**config.mk**
```make
export PLATFORM = ihp-sg13g2
export DESIGN_NAME = vga_pixel_pipe_flat
export DESIGN_NICKNAME = d
export VERILOG_FILES = /design/src/rtl/vga_timing_pkg.sv /design/src/rtl/vga_pixel_pipe_if.sv /design/src/rtl/vga_sync_decode.sv /design/src/rtl/vga_pixel_pipe.sv /design/src/flat_wrapper.sv
export SDC_FILE = /design/constraint.sdc
export NUM_CORES = 1
export LEC_CHECK = 0
export BUFFER_PORTS_ARGS = -buffer_cell sg13g2_buf_1
export CAP_MARGIN = 20
export CELL_PAD_IN_SITES_DETAIL_PLACEMENT = 1
export CELL_PAD_IN_SITES_GLOBAL_PLACEMENT = 2
export CORE_ASPECT_RATIO = 1.5
export CORE_MARGIN = 22
export CORE_UTILIZATION = 36
export CTS_BUF_LIST = sg13g2_buf_4 sg13g2_buf_8
export DETAILED_ROUTE_END_ITERATION = 8
export PLACE_DENSITY_LB_ADDON = 0.1
export SLEW_MARGIN = 20
export SYNTH_ARGS = -nofsm -noshare
export SYNTH_HDL_FRONTEND = slang
export SYNTH_SLANG_ARGS = --single-unit
```
**constraint.sdc**
```tcl
create_clock -name clk -period 1.7 [get_ports clk]
set_input_delay 0.17 -clock clk [delete_from_list [all_inputs] [get_ports clk]]
set_output_delay 0.17 -clock clk [all_outputs]
set_load 0.02 [all_outputs]
```
**src/rtl/vga_timing_pkg.sv**
```systemverilog
// vga_timing_pkg
//   Default 640x480@60 timing constants shared by the pixel pipeline,
//   their derived totals and sync window bounds, the counter type, and
//   the stage-1 decode record.
package vga_timing_pkg;

   localparam int DEF_H_ACTIVE = 640;
   localparam int DEF_H_FP     = 16;
   localparam int DEF_H_SYNC   = 96;
   localparam int DEF_H_BP     = 48;
   localparam int DEF_V_ACTIVE = 480;
   localparam int DEF_V_FP     = 10;
   localparam int DEF_V_SYNC   = 2;
   localparam int DEF_V_BP     = 33;

   localparam int DEF_H_TOTAL  = DEF_H_ACTIVE + DEF_H_FP + DEF_H_SYNC + DEF_H_BP;
   localparam int DEF_V_TOTAL  = DEF_V_ACTIVE + DEF_V_FP + DEF_V_SYNC + DEF_V_BP;

   // Sync windows are [START, END).
   localparam int DEF_HS_START = DEF_H_ACTIVE + DEF_H_FP;
   localparam int DEF_HS_END   = DEF_HS_START + DEF_H_SYNC;
   localparam int DEF_VS_START = DEF_V_ACTIVE + DEF_V_FP;
   localparam int DEF_VS_END   = DEF_VS_START + DEF_V_SYNC;

   localparam int CNT_W = 11;
   typedef logic [CNT_W-1:0] cnt_t;

   // Stage-1 decode of one counter pair.
   typedef struct packed {
      logic act;  // inside the visible area
      logic hs;   // horizontal sync window (level-free flag)
      logic vs;   // vertical sync window (level-free flag)
      logic sof;  // counters at (0,0)
   } stage1_t;

endpackage

```
**src/rtl/vga_pixel_pipe_if.sv**
```systemverilog
// vga_pixel_pipe_if
//   Framebuffer read bus between the pixel pipeline (master) and the
//   framebuffer (slave).
//   rd_en   : read request, level; may stay high across idle clocks
//   rd_addr : pixel address y*H_ACTIVE + x
//   rd_data : pixel data, valid by the next pixel strobe after rd_en
interface vga_pixel_pipe_if #(
   parameter int ADDR_W = 19,
   parameter int PIX_W  = 8
);
   logic              rd_en;
   logic [ADDR_W-1:0] rd_addr;
   logic [PIX_W-1:0]  rd_data;

   modport master (output rd_en, output rd_addr, input rd_data);
   modport slave  (input rd_en, input rd_addr, output rd_data);
endinterface

```
**src/rtl/vga_sync_decode.sv**
```systemverilog
// vga_sync_decode
//   Combinational stage-1 compare logic for one counter axis.
//   cnt    : counter value (11-bit unsigned)
//   act    : cnt < ACTIVE
//   sync   : SYNC_START <= cnt < SYNC_END
//   in_rng : cnt < TOTAL
//   zero   : cnt == 0
module vga_sync_decode
   import vga_timing_pkg::*;
#(
   parameter int ACTIVE     = DEF_H_ACTIVE,
   parameter int SYNC_START = DEF_HS_START,
   parameter int SYNC_END   = DEF_HS_END,
   parameter int TOTAL      = DEF_H_TOTAL
) (
   input  cnt_t cnt,
   output logic act,
   output logic sync,
   output logic in_rng,
   output logic zero
);
   localparam cnt_t C_ACT = CNT_W'(ACTIVE);
   localparam cnt_t C_SS  = CNT_W'(SYNC_START);
   localparam cnt_t C_SE  = CNT_W'(SYNC_END);
   localparam cnt_t C_TOT = CNT_W'(TOTAL);

   assign act    = cnt < C_ACT;
   assign sync   = (cnt >= C_SS) && (cnt < C_SE);
   assign in_rng = cnt < C_TOT;
   assign zero   = cnt == '0;
endmodule

```
**src/rtl/vga_pixel_pipe.sv**
```systemverilog
// vga_pixel_pipe
//   Decodes the pixel counters into hsync/vsync/blank, issues framebuffer
//   reads and aligns the returned pixel with the syncs. Every output is
//   2 pixel strobes behind the counter value that produced it.
//   clk, reset(async, active low), pix_en (pipeline advance strobe)
//   hcnt, vcnt   : counter values, 11-bit
//   fb           : framebuffer read bus (master side)
//   hsync, vsync : sync pins at SYNC_ACT polarity
//   blank        : high outside the visible area
//   pix_out      : pixel to the DAC, 0 while blanked
//   frame_start  : one-clk pulse with pixel (0,0) on the outputs
module vga_pixel_pipe
   import vga_timing_pkg::*;
#(
   parameter int   H_ACTIVE = DEF_H_ACTIVE,
   parameter int   H_FP     = DEF_H_FP,
   parameter int   H_SYNC   = DEF_H_SYNC,
   parameter int   H_BP     = DEF_H_BP,
   parameter int   V_ACTIVE = DEF_V_ACTIVE,
   parameter int   V_FP     = DEF_V_FP,
   parameter int   V_SYNC   = DEF_V_SYNC,
   parameter int   V_BP     = DEF_V_BP,
   parameter logic SYNC_ACT = 1'b0,
   parameter int   ADDR_W   = 19,
   parameter int   PIX_W    = 8
) (
   input  logic              clk,
   input  logic              reset,
   input  logic              pix_en,
   input  cnt_t              hcnt,
   input  cnt_t              vcnt,
   vga_pixel_pipe_if.master  fb,
   output logic              hsync,
   output logic              vsync,
   output logic              blank,
   output logic [PIX_W-1:0]  pix_out,
   output logic              frame_start
);
   localparam int H_TOTAL  = H_ACTIVE + H_FP + H_SYNC + H_BP;
   localparam int V_TOTAL  = V_ACTIVE + V_FP + V_SYNC + V_BP;
   localparam int HS_START = H_ACTIVE + H_FP;
   localparam int VS_START = V_ACTIVE + V_FP;
   localparam logic [ADDR_W-1:0] LAST_ADDR = ADDR_W'(H_ACTIVE * V_ACTIVE - 1);

   if (longint'(H_ACTIVE) * longint'(V_ACTIVE) > (longint'(1) << ADDR_W)) begin : g_addr_chk
      $error("vga_pixel_pipe: visible area does not fit in ADDR_W");
   end
   if (H_TOTAL > (1 << CNT_W) || V_TOTAL > (1 << CNT_W)) begin : g_cnt_chk
      $error("vga_pixel_pipe: frame does not fit in the 11-bit counters");
   end

   // ---------------- stage 1 decode ----------------
   logic h_act, h_sync, h_rng, h_zero;
   logic v_act, v_sync, v_rng, v_zero;

   vga_sync_decode #(
      .ACTIVE(H_ACTIVE), .SYNC_START(HS_START),
      .SYNC_END(HS_START + H_SYNC), .TOTAL(H_TOTAL)
   ) u_hdec (.cnt(hcnt), .act(h_act), .sync(h_sync), .in_rng(h_rng), .zero(h_zero));

   vga_sync_decode #(
      .ACTIVE(V_ACTIVE), .SYNC_START(VS_START),
      .SYNC_END(VS_START + V_SYNC), .TOTAL(V_TOTAL)
   ) u_vdec (.cnt(vcnt), .act(v_act), .sync(v_sync), .in_rng(v_rng), .zero(v_zero));

   stage1_t s1_d, s1;
   logic    in_rng;

   // A sync window on one axis must not fire while the other axis is
   // outside the frame.
   assign in_rng   = h_rng & v_rng;
   assign s1_d.act = h_act & v_act;
   assign s1_d.hs  = h_sync & in_rng;
   assign s1_d.vs  = v_sync & in_rng;
   assign s1_d.sof = h_zero & v_zero;

   always_ff @(posedge clk or negedge reset) begin
      if (!reset)      s1 <= '0;
      else if (pix_en) s1 <= s1_d;
   end

   assign fb.rd_en = s1.act;

   // ---------------- address counter ----------------
   // addr is the address presented with the current stage-1 pixel; nxt is
   // the address the next visible pixel will use. Only (0,0) restarts the
   // sequence; nxt saturates at the last pixel instead of wrapping.
   logic [ADDR_W-1:0] addr, nxt;

   always_ff @(posedge clk or negedge reset) begin
      if (!reset) begin
         addr <= '0;
         nxt  <= '0;
      end else if (pix_en) begin
         if (s1_d.sof) begin
            addr <= '0;
            nxt  <= ADDR_W'(1);
         end else if (s1_d.act) begin
            addr <= nxt;
            if (nxt != LAST_ADDR) nxt <= nxt + ADDR_W'(1);
         end
      end
   end

   assign fb.rd_addr = addr;

   // ---------------- stage 2 / output pins ----------------
   always_ff @(posedge clk or negedge reset) begin
      if (!reset) begin
         hsync       <= ~SYNC_ACT;
         vsync       <= ~SYNC_ACT;
         blank       <= 1'b1;
         pix_out     <= '0;
         frame_start <= 1'b0;
      end else begin
         // Sampled every clk so the pulse drops after one clk even when
         // pix_en stays low and s1.sof is held.
         frame_start <= pix_en & s1.sof;
         if (pix_en) begin
            hsync   <= s1.hs ? SYNC_ACT : ~SYNC_ACT;
            vsync   <= s1.vs ? SYNC_ACT : ~SYNC_ACT;
            blank   <= ~s1.act;
            pix_out <= s1.act ? fb.rd_data : '0;
         end
      end
   end

endmodule

```
**src/flat_wrapper.sv**
```systemverilog
// flat-port wrapper written by rule: the top's interface ports become plain ports
module vga_pixel_pipe_flat import vga_timing_pkg::*;
#(
   parameter int   H_ACTIVE = DEF_H_ACTIVE,
   parameter int   H_FP     = DEF_H_FP,
   parameter int   H_SYNC   = DEF_H_SYNC,
   parameter int   H_BP     = DEF_H_BP,
   parameter int   V_ACTIVE = DEF_V_ACTIVE,
   parameter int   V_FP     = DEF_V_FP,
   parameter int   V_SYNC   = DEF_V_SYNC,
   parameter int   V_BP     = DEF_V_BP,
   parameter logic SYNC_ACT = 1'b0,
   parameter int   ADDR_W   = 19,
   parameter int   PIX_W    = 8
)
  (clk, reset, pix_en, hcnt, vcnt, hsync, vsync, blank, pix_out, frame_start, fb_rd_en, fb_rd_addr, fb_rd_data);
  vga_pixel_pipe_if #(.ADDR_W(ADDR_W), .PIX_W(PIX_W)) fb_i ();
  input  logic clk;
  input  logic reset;
  input  logic pix_en;
  input  cnt_t hcnt;
  input  cnt_t vcnt;
  output logic hsync;
  output logic vsync;
  output logic blank;
  output logic [PIX_W-1:0] pix_out;
  output logic frame_start;
  output wire logic [$bits(fb_i.rd_en)-1:0] fb_rd_en;
  output wire logic [$bits(fb_i.rd_addr)-1:0] fb_rd_addr;
  input wire logic [$bits(fb_i.rd_data)-1:0] fb_rd_data;
  assign fb_rd_en = fb_i.rd_en;
  assign fb_rd_addr = fb_i.rd_addr;
  assign fb_i.rd_data = fb_rd_data;
  vga_pixel_pipe #(.H_ACTIVE(H_ACTIVE), .H_FP(H_FP), .H_SYNC(H_SYNC), .H_BP(H_BP), .V_ACTIVE(V_ACTIVE), .V_FP(V_FP), .V_SYNC(V_SYNC), .V_BP(V_BP), .SYNC_ACT(SYNC_ACT), .ADDR_W(ADDR_W), .PIX_W(PIX_W)) u_core (.clk(clk), .reset(reset), .pix_en(pix_en), .hcnt(hcnt), .vcnt(vcnt), .fb(fb_i), .hsync(hsync), .vsync(vsync), .blank(blank), .pix_out(pix_out), .frame_start(frame_start));
endmodule
```
==> results of run 1 <==
[cell families (layout without fill, tap and decap cells)]
family                 Yosys count  in the layout
AOI/OAI and AO/OA               76             76
buffers and inverters           55            149
DFF                             54             54
muxes                            5              5
and+or+nand+nor                125            125
[layer usage]
| layer | up-vias | share of wire | wire length, um | global-route usage |
|---|---|---|---|---|
| Metal1 | 1356 | - | - | - |
| Metal4 | 0 | 0.013 | 146 | 0 |
| Metal3 | 24 | 0.38 | 4460 | 0.0828 |
| Metal5 | - | 0 | 0 | 0 |
| Metal2 | 1137 | 0.60 | 6990 | 0.175 |
[critical path: cells and delay by family, from the launching register on]
family             cells  cell delay [ns]
AOI/OAI and AO/OA      2             0.27
DFF                    1             0.24
and+or+nand+nor        3             0.81
[report_power, final]
part           internal (mW)  switching [mW]
clock                  0.393           0.307
sequential              1.89          0.0781
combinational          0.145           0.243
total                   2.43           0.629
[cell usage in the layout, fill, tap and decap left out, drive strengths merged, types with 5 or more instances in the layout]
cell / synthesis / layout
nand2b: 5 / 5
nor4: 11 / 11
buf: 17 / 109
inv: 38 / 40
and3: 5 / 5
a21oi: 13 / 13
dfrbpq: 54 / 54
nand3: 37 / 37
nor2: 11 / 11
a21o: 13 / 13
mux2: 5 / 5
o21ai: 45 / 45
nand4: 15 / 15
nand2: 20 / 20
[sequential cells by signal, indices dropped and copies added, names as in the netlist]
| name | cells |
|---|---|
| u_core.s1 | 3 |
| u_core.fb.rd_en | 1 |
| u_core.pix_out | 8 |
| u_core.frame_start | 1 |
| u_core.fb.rd_addr | 19 |
| u_core.blank | 1 |
| u_core.hsync | 1 |
| u_core.vsync | 1 |
| u_core.nxt | 19 |
[final cells by class]
type	count	area (um2)	share of cell area
Sequential cell	54	2650	0.448
Multi-Input combinational cell	206	2060	0.350
Timing Repair Buffer	100	762	0.129
Clock buffer	9	212	0.0360
Inverter	38	207	0.0351
Clock inverter	2	10.9	0.00185
[metrics by stage]
stage               worst slack, ns  total power [mW]
floorplan                     0.469              2.20
detailed placement            0.224              2.39
global route                  0.162              3.19
finish                        0.274              3.06
CTS                           0.263              3.10
global placement              0.233              2.38
[worst max-delay path by stage]
stage | from | end | slack, ns | cells after the start
4_1_cts | u_core.nxt[11] | u_core.nxt[15] | 0.26 | 5
6_report | u_core.nxt[11] | u_core.nxt[15] | 0.27 | 5
3_5_place_dp | vcnt[7] | u_core.nxt[1] | 0.22 | 7
3_3_place_gp | hcnt[7] | u_core.fb.rd_addr[14] | 0.23 | 8
2_1_floorplan | u_core.nxt[11] | u_core.nxt[15] | 0.47 | 5
5_1_grt | u_core.nxt[11] | u_core.nxt[15] | 0.16 | 5
==> metrics.md, run 1 <==
| Metric | Value |
|---|---|
| Hold_ws | 0.152 ns |
| Max-fanout violation count | 0 |
| Syn Area/Cell | 16.1 um2 |
| Dpl cell area | 5680 um2 |
| Reg-to-reg startpoint | u_core.nxt[11] |
| Worst r2r path cells | 5 |
| Synth warn | 1 |
| CP endpoint kind | register |
| Post-synthesis sequential area ratio | 0.522 |
| Worst hold path class | in2reg |
| Drt drc | 0 |
| Clock slew at reported path FFs | 0.03 ns |
| Drt pass-1 iters | 4 |
| Simple-gate area share of the yosys netlist | 0.241 |
| CP max stage delay | 0.30 ns |
| Tapcells | 0 |
| Tmin final | 1.43 ns |
| Routed WL | 11600 um |
| Final Max Slew Viols | 0 |
| Max Root-Sink Buffers | 2 |
| Initial antenna violation count | 0 |
| Row cnt | 38 |
| Share of cells above drive strength 1 | 0.0465 |
| Design Area, Final | 5900 um2 |
| Synth area leaders | dfrbpq_1, o21ai_1, nand3_1, inv_1, a21o_1 |
| Syn_nets | 348 |
| Initial DRC count | 106 |
| Worst reg-to-reg setup slack | 0.27 ns |
| Leakage power | 483 nW |
| Die area | 26700 um2 |
| Setup crit start kind | register |
| Mapped Cells | 315 |
| Xor/xnor share of the synthesized area | 0 |
| Fmax | 701 MHz |
| Tot GR Track Use | 0.0618 |
| Ant. Diodes | 0 |
| Die Y | 189 um |
| Port Buffer Count | 64 |
| Largest net degree at the start of global routing | 9 |
| Critical path, cell by cell | nand4_1, nor4_2, nand4_1, a21o_1, a21o_1 |
| Post-DRT Antenna Nets | 0 |
| Top_reg_cell synth | dfrbpq_1 |
| Clock skew | 0.00423 ns |
| Yosys top cell by area | dfrbpq_1 |
| Hold EP | u_core.pix_out[6] |
| Count leader, synth | dfrbpq_1 |
| MaxCap Viol Count | 0 |
| Crit path DAT | 1.49 ns |
| Final core occ | 0.426 |
| Vias in the first global route | 2664 |
| H-tree levels | 3 |
| Setup Viol. Count Final | 0 |
| Post-CTS Resized | 0 |
| CTS tree | built |
| CP max FO | 6 |
| Non-filler cells, final | 409 |
| Mux cell area share after synthesis | 0.0179 |
| # clock sinks | 54 |
| Peak VDD IR | 4880 uV |
| Worst Hold Path Cells | 3 |
| Compound-Gate Fraction of Synth Area | 0.148 |
| Cell variety after synth | 28 |
| IO Pins | 65 |
| Final HPWL DP | 9390 um |
| Synth Register Bits | 54 |
| Dpl cells | 398 |
| Average wire per standard cell | 28.3 um |
| First-pass GRT wire length | 18100 um |
| Horiz. Die Dim | 141 um |
| Max-Slew Margin vs Limit | 0.890 |
| Req. time, crit path | 1.77 ns |
| Status | complete, no violations |
| RSZ-0062 raised after global routing | no |
| Final Hold Fails | 0 |
| Worst-margin pin slew | 0.277 ns |
| Cts hold-fix bufs | 0 |
| TritonCTS buffer count | 9 |
| Largest family of logic cells by synthesized area | simple AND/OR/NAND/NOR gates |
| Post-route setup TNS | 0 ns |
| Later-pin clock latency in the skew report | 0.18 ns |
| Routed vias | 2517 |
| Core box area | 13900 um2 |
| Total gr overflow | 0 |
| PwrDens | 519 nW/um2 |
| Root buffer cell | buf_8 |
| Cell Area, Synth | 5070 um2 |
| Crit Path Category | reg2reg |
| Routability cong. | 0.484 |
| Worst R2R End | u_core.nxt[15] |
| P&R area growth vs syn | 16.4% |
| Post-CTS setup buffer count | 0 |
| Share of the synthesized area in the top cell type | 0.522 |
| Slowest CP cell | nor4_2 |
| Worst hold start | fb_rd_data[6] |
| Initial Util | 0.366 |
| Net count, final | 442 |
| Commonest cells in the netlist | dfrbpq_1, o21ai_1, inv_1 |
| Vias per Instance | 6.15 |
| Final period util | 0.839 |
| Filler cell count | 997 |
No activity file was read; power rests on OpenSTA's default activity.
==> run 2: changes to the inputs <==
--- a/config.mk
+++ b/config.mk
@@ -11,7 +11,7 @@
 export CELL_PAD_IN_SITES_GLOBAL_PLACEMENT = 2
 export CORE_ASPECT_RATIO = 1.5
 export CORE_MARGIN = 22
-export CORE_UTILIZATION = 36
+export CORE_UTILIZATION = 33
 export CTS_BUF_LIST = sg13g2_buf_4 sg13g2_buf_8
 export DETAILED_ROUTE_END_ITERATION = 8
 export PLACE_DENSITY_LB_ADDON = 0.1
==> constraint.sdc (replaced) <==
create_clock -name clk -period 1.2 [get_ports clk]
set_input_delay 0.12 -clock clk [delete_from_list [all_inputs] [get_ports clk]]
set_output_delay 0.12 -clock clk [all_outputs]
set_load 0.02 [all_outputs]
==> metrics.md, run 2 (synthesized netlist as in run 1, its figures left out) <==
| Metric | Value |
|---|---|
| Worst hold start | fb_rd_data[0] |
| CP endpoint kind | register |
| Cts hold-fix bufs | 0 (unchanged) |
| Crit path DAT | 1.25 ns (-0.24 ns) |
| Net count, final | 499 (+13%) |
| Worst Setup EP | u_core.nxt[15] |
| Reg-to-reg startpoint | u_core.nxt[2] |
| P_int | 3.51 mW (+45%) |
| Largest net degree at the start of global routing | 9 (unchanged) |
| Net Switching | 0.952 mW (+51%) |
| Worst hold path class | in2reg |
| Critical path, cell by cell | nand3_1, nor4_2, buf_2, nand4_1, nor4_1, a21o_1 |
| Final Max Slew Viols | 0 (unchanged) |
| Filler cell count | 1088 (+9.1%) |
| Max-fanout violation count | 0 (unchanged) |
| Req. time, crit path | 1.26 ns (-0.51 ns) |
| Core box area | 14900 um2 (+7.2%) |
| First-pass GRT wire length | 19400 um (+7.2%) |
| CP delay by family, top | simple AND/OR/NAND/NOR gates |
| Initial Util | 0.341 (-0.0246) |
| Max Root-Sink Buffers | 2 (unchanged) |
| H-tree levels | 3 (unchanged) |
| Status | complete, no violations |
| Critical path depth in cells | 6 (+1) |
| Routed WL | 12500 um (+7.8%) |
| Peak VDD IR | 8270 uV (+69%) |
| RSZ-0062 raised after global routing | yes |
| Average wire per standard cell | 26.5 um (-6.4%) |
| Final period util | 0.993 (+0.154) |
| Crit Path Category | reg2reg |
| Vias in the first global route | 2886 (+8.3%) |
| Final WS setup | 0.00827 ns (-0.266 ns) |
| CP max FO | 4 (-2) |
| Tapcells | 0 (unchanged) |
| Post-route setup TNS | 0 ns (unchanged) |
| Worst R2R End | u_core.nxt[15] |
| Design Area, Final | 6540 um2 (+11%) |
| Crit path from | u_core.nxt[2] |
| Initial antenna violation count | 0 (unchanged) |
| Die Y | 196 um (+3.4%) |
| Port Buffer Count | 64 (unchanged) |
| Worst path buffer plus inverter count | 1 (+1) |
| Tmin final | 1.19 ns (-0.234 ns) |
| Die area | 28400 um2 (+6.6%) |
| Hold_ws | 0.110 ns (-0.0421 ns) |
| Routed vias | 2713 (+7.8%) |
| IO Pins | 65 (unchanged) |
| Root buffer cell | buf_8 |
| Worst r2r path cells | 6 (+1) |
| Fmax | 839 MHz (+20%) |
| Dpl cells | 452 (+14%) |
| Clock skew | 0.00537 ns (+0.00114 ns) |
| Drt pass-1 iters | 4 (unchanged) |
| MaxCap Viol Count | 0 (unchanged) |
| Dpl cell area | 6230 um2 (+9.7%) |
| Total power | 4.47 mW (+46%) |
| Leakage power | 505 nW (+4.5%) |
| Commonest non-fill, non-tap cell in the layout | buf_1 |
| Drt drc | 0 (unchanged) |
| Combinational share of power | 0.148 (+0.021) |
| CTS tree | built |
| Setup crit start kind | register |
| Ant. Diodes | 0 (unchanged) |
| Row cnt | 39 (+2.6%) |
| Routability cong. | 0.537 (+11%) |
| Initial DRC count | 153 (+44%) |
| Tot GR Track Use | 0.0614 (-0.000443) |
| Share of cells above drive strength 1 | 0.0955 (+0.0491) |
| Max-Slew Margin vs Limit | 0.912 (+0.0223) |
| Vias per Instance | 5.76 (-6.4%) |
| PwrDens | 683 nW/um2 (+32%) |
| Slowest CP cell | dfrbpq_1 |
| Most frequent cells in the layout | buf_1, dfrbpq_1, inv_1, o21ai_1, nand3_1 |
| Final core occ | 0.440 (+0.0143) |
| CP max stage delay | 0.21 ns (-0.09 ns) |
| Worst reg-to-reg setup slack | 0.008 ns (-0.27 ns) |
| Final HPWL DP | 10200 um (+9.0%) |
| TritonCTS buffer count | 9 (unchanged) |
| Worst-margin pin slew | 0.221 ns (-0.0559 ns) |
| Clock slew at reported path FFs | 0.03 ns (about the same) |
| Final Hold Fails | 0 (unchanged) |
| Horiz. Die Dim | 145 um (+3.1%) |
| Clock power frac | 0.232 (+0.003) |
| Non-filler cells, final | 471 (+15%) |
| Total gr overflow | 0 (unchanged) |
| Register share of total power | 0.620 (-0.024) |
| Pre-CTS setup slack | -0.0846 ns (-0.308 ns) |
| # clock sinks | 54 (unchanged) |
| Post-DRT Antenna Nets | 0 (unchanged) |
| P&R area growth vs syn | 29.0% |
| Setup Viol. Count Final | 0 (unchanged) |
| Net Sw Frac | 0.213 (+0.00760) |
| Later-pin clock latency in the skew report | 0.18 ns (about the same) |
-- run 2: area by class of cell --
class | count | area, um2 | area share
clock buffer | 9 | 212 | 0.0325
sequential | 54 | 2650 | 0.405
clock inverter | 7 | 38.1 | 0.00583
timing repair buffer | 157 | 1330 | 0.204
inverter | 38 | 207 | 0.0316
multi-input combinational | 206 | 2100 | 0.321
-- run 2: worst register-to-register path, stage by stage, from the launching register on --
cell and delay (ns):
dfrbpq_1 0.21, nand3_1 0.15, nor4_2 0.18, buf_2 0.11, nand4_1 0.12, nor4_1 0.19, a21o_1 0.11
-- run 2: worst min path at each step --
stage | endpoint | slack, ns | cells after the start
after detailed placement | u_core.frame_start | 0.27 | 1
after global routing | u_core.pix_out[0] | 0.1 | 3
after global placement | u_core.frame_start | 0.27 | 1
final | u_core.pix_out[0] | 0.11 | 3
after CTS | u_core.pix_out[0] | 0.1 | 3
after floorplan | u_core.blank | 0.22 | 0
-- run 2: routing by layer --
layer,up-vias,track usage,wire length [um],share of wire
Metal5,-,0,0,0
Metal2,1217,0.169,7430,0.59
Metal1,1464,-,-,-
Metal4,0,0,144,0.012
Metal3,32,0.0869,4930,0.39
-- run 2: what timing repair did --
action,in CTS,in global routing
gates resized for setup,1,9
pin swaps,1,7
setup endpoints to repair,2,13
setup buffers,0,4
gates cloned,0,0
-- run 2: power groups by stage --
stage / sequential (mW) / combinational [mW] / clock [mW]
after floorplan: 2.87 / 0.255 / 0
final: 2.77 / 0.661 / 1.04
after global placement: 2.78 / 0.653 / 0
after detailed placement: 2.79 / 0.661 / 0
after global routing: 2.79 / 0.745 / 1.12
after CTS: 2.77 / 0.665 / 1.06
==> run 3: changes to the inputs <==
--- a/config.mk
+++ b/config.mk
@@ -5,13 +5,12 @@
 export SDC_FILE = /design/constraint.sdc
 export NUM_CORES = 1
 export LEC_CHECK = 0
+export ABC_AREA = 1
 export BUFFER_PORTS_ARGS = -buffer_cell sg13g2_buf_1
 export CAP_MARGIN = 20
-export CELL_PAD_IN_SITES_DETAIL_PLACEMENT = 1
-export CELL_PAD_IN_SITES_GLOBAL_PLACEMENT = 2
 export CORE_ASPECT_RATIO = 1.5
 export CORE_MARGIN = 22
-export CORE_UTILIZATION = 33
+export CORE_UTILIZATION = 40
 export CTS_BUF_LIST = sg13g2_buf_4 sg13g2_buf_8
 export DETAILED_ROUTE_END_ITERATION = 8
 export PLACE_DENSITY_LB_ADDON = 0.1
==> metrics.md, run 3 <==
| Metric | Value |
|---|---|
| Non-filler cells, final | 441 (-6.4%) |
| Peak VDD IR | 5190 uV (-37%) |
| Largest net degree at the start of global routing | 9 (unchanged) |
| Vias in the first global route | 2510 (-13%) |
| Max Root-Sink Buffers | 2 (unchanged) |
| Tapcells | 0 (unchanged) |
| Synth Register Bits | 54 (unchanged) |
| Clock slew at reported path FFs | 0.05 ns (+0.02 ns) |
| PwrDens | 671 nW/um2 (-1.8%) |
| Total gr overflow | 0 (unchanged) |
| Crit Path Category | reg2reg |
| Post-DRT Antenna Nets | 0 (unchanged) |
| Final period util | 0.974 (-0.0195) |
| Routed vias | 2352 (-13%) |
| Post-synthesis sequential area ratio | 0.564 (+0.0420) |
| Post-route setup TNS | 0 ns (unchanged) |
| Tmin final | 1.17 ns (-0.0234 ns) |
| Final HPWL DP | 7620 um (-26%) |
| Row cnt | 34 (-13%) |
| Mapped Cells | 295 (-6.3%) |
| Total power | 4.03 mW (-9.7%) |
| H-tree levels | 3 (unchanged) |
| Max-fanout violation count | 0 (unchanged) |
| Setup crit start kind | register |
| Routed WL | 9340 um (-25%) |
| Final Hold Fails | 0 (unchanged) |
| TritonCTS buffer count | 9 (unchanged) |
| Drt drc | 0 (unchanged) |
| Most frequent cells in the layout | buf_1, dfrbpq_1, inv_1 |
| P&R area growth vs syn | 28.1% |
| Commonest cells in the netlist | dfrbpq_1, nand2_1, inv_1 |
| Clock skew | 0.00363 ns (-0.00174 ns) |
| Synth warn | 1 (unchanged) |
| Ant. Diodes | 0 (unchanged) |
| Syn_nets | 328 (-5.7%) |
| Initial Util | 0.413 (+0.0722) |
| Req. time, crit path | 1.32 ns (+0.06 ns) |
| Count leader, synth | dfrbpq_1 |
| Top_reg_cell synth | dfrbpq_1 |
| CTS tree | built |
| Later-pin clock latency in the skew report | 0.24 ns (+0.06 ns) |
| Tot GR Track Use | 0.0574 (-0.00399) |
| Final Max Slew Viols | 0 (unchanged) |
| Cell variety after synth | 26 (-7.1%) |
| Fmax | 856 MHz (+2.0%) |
| Vias per Instance | 5.33 (-7.4%) |
| CP endpoint kind | register |
| Crit path DAT | 1.28 ns (+0.03 ns) |
| Port Buffer Count | 64 (unchanged) |
| Yosys top cell by area | dfrbpq_1 |
| Net count, final | 474 (-5.0%) |
| Max-Slew Margin vs Limit | 0.913 (about the same) |
| Initial antenna violation count | 0 (unchanged) |
| Average wire per standard cell | 21.2 um (-20%) |
| RSZ-0062 raised after global routing | yes |
| Worst hold path class | in2reg |
| Share of cells above drive strength 1 | 0.156 (+0.0609) |
| Root buffer cell | buf_4 |
| IO Pins | 65 (unchanged) |
| Die area | 23400 um2 (-18%) |
| Hold_ws | 0.0556 ns (-0.0544 ns) |
| Status | complete, no violations |
| Leakage power | 354 nW (-30%) |
| Syn Area/Cell | 15.9 um2 (-1.2%) |
| Dpl cells | 425 (-6.0%) |
| Horiz. Die Dim | 132 um (-8.8%) |
| Cell Area, Synth | 4690 um2 (-7.4%) |
| Drt pass-1 iters | 4 (unchanged) |
| Share of the synthesized area in the top cell type | 0.564 (+0.0420) |
| Routability cong. | 0.537 (unchanged) |
| Commonest non-fill, non-tap cell in the layout | buf_1 |
| First-pass GRT wire length | 15000 um (-23%) |
| Die Y | 177 um (-9.8%) |
| Setup Viol. Count Final | 0 (unchanged) |
| Worst-margin pin slew | 0.219 ns (-0.00203 ns) |
| Initial DRC count | 78 (-49%) |
| # clock sinks | 54 (unchanged) |
| Core box area | 11400 um2 (-24%) |
| CP max FO | 3 (-1) |
| MaxCap Viol Count | 0 (unchanged) |
| Synth area leaders | dfrbpq_1, nand2_1, inv_1, a21o_1, a21oi_1 |
## run 3: cell count changes after synthesis, sizes merged, moves of 11 or more
cell and delta:
nor4 -11, nor2 +18, nor3 +18, nand3 -19
nand2 +31, nand4 -13, o21ai -25
## run 3: logic make-up (layout without fill, tap and decap cells)
group,Yosys count,count (layout),synth area share
compound gates,57,57,0.122
buf+inv,51,197,0.0708
flops,54,54,0.564
mux,1,1,0.00387
simple gates,132,132,0.239
## run 3: timing repair
action,in CTS,in global routing
gates resized for setup,1,36
setup buffers,0,5
gates cloned,0,0
endpoints found under the setup margin,3,19
pin swaps,0,8
hold endpoints to repair,0,0
hold buffers,0,0
## run 3: report_power, final
part           internal, mW  switching (mW)
Combinational         0.244           0.352
Sequential             2.71          0.0780
Clock                 0.282           0.371
## run 3: per-layer routing
| metal | vias to the layer above | global-route usage | routed length [um] | share of wire |
|---|---|---|---|---|
| Metal1 | 1301 | - | - | - |
| Metal2 | 1045 | 0.151 | 5220 | 0.56 |
| Metal3 | 6 | 0.0866 | 4090 | 0.44 |
| Metal4 | 0 | 0 | 28 | 0.0030 |
| Metal5 | - | 0 | 0 | 0 |
## run 3: worst paths after layout
check / from / endpoint / slack [ns] / depth (start not counted)
min: fb_rd_data[1] / u_core.pix_out[1] / 0.06 / 3
max in group asynchronous: reset / u_core.nxt[17] / 0.66 / 3
min in group asynchronous: reset / u_core.fb.rd_addr[10] / 0.18 / 1
max reg2reg: u_core.nxt[6] / u_core.nxt[17] / 0.03 / 9
max: u_core.nxt[6] / u_core.nxt[17] / 0.03 / 9
min reg2reg: u_core.s1[0] / u_core.frame_start / 0.27 / 2
## run 3: metrics by stage
step                 util  area (um2)  setup WS [ns]
floorplan               -        4690         0.0423
global placement    0.499        5670        -0.0443
detailed placement  0.499        5670        -0.0839
CTS                 0.512        5820       -0.00585
global route        0.529        6010        -0.0705
finish              0.529        6010         0.0316
## run 3: layout make-up
| class | instances | area, um2 |
|---|---|---|
| clock buffer | 9 | 131 |
| clock inverter | 2 | 10.9 |
| fill | 694 | 5340 |
| inverter | 42 | 243 |
| multi-input combinational | 190 | 1840 |
| sequential | 54 | 2650 |
| timing repair buffer | 144 | 1140 |
## run 3: worst max-delay path: stages (launching register included)
cell and delay, ns:
dfrbpq_1 0.19, nand3_1 0.11, nor2_2 0.07, nand2_2 0.08
nor3_2 0.11, nand3_1 0.14, nor3_2 0.14, buf_1 0.11
inv_2 0.03, a21oi_1 0.06
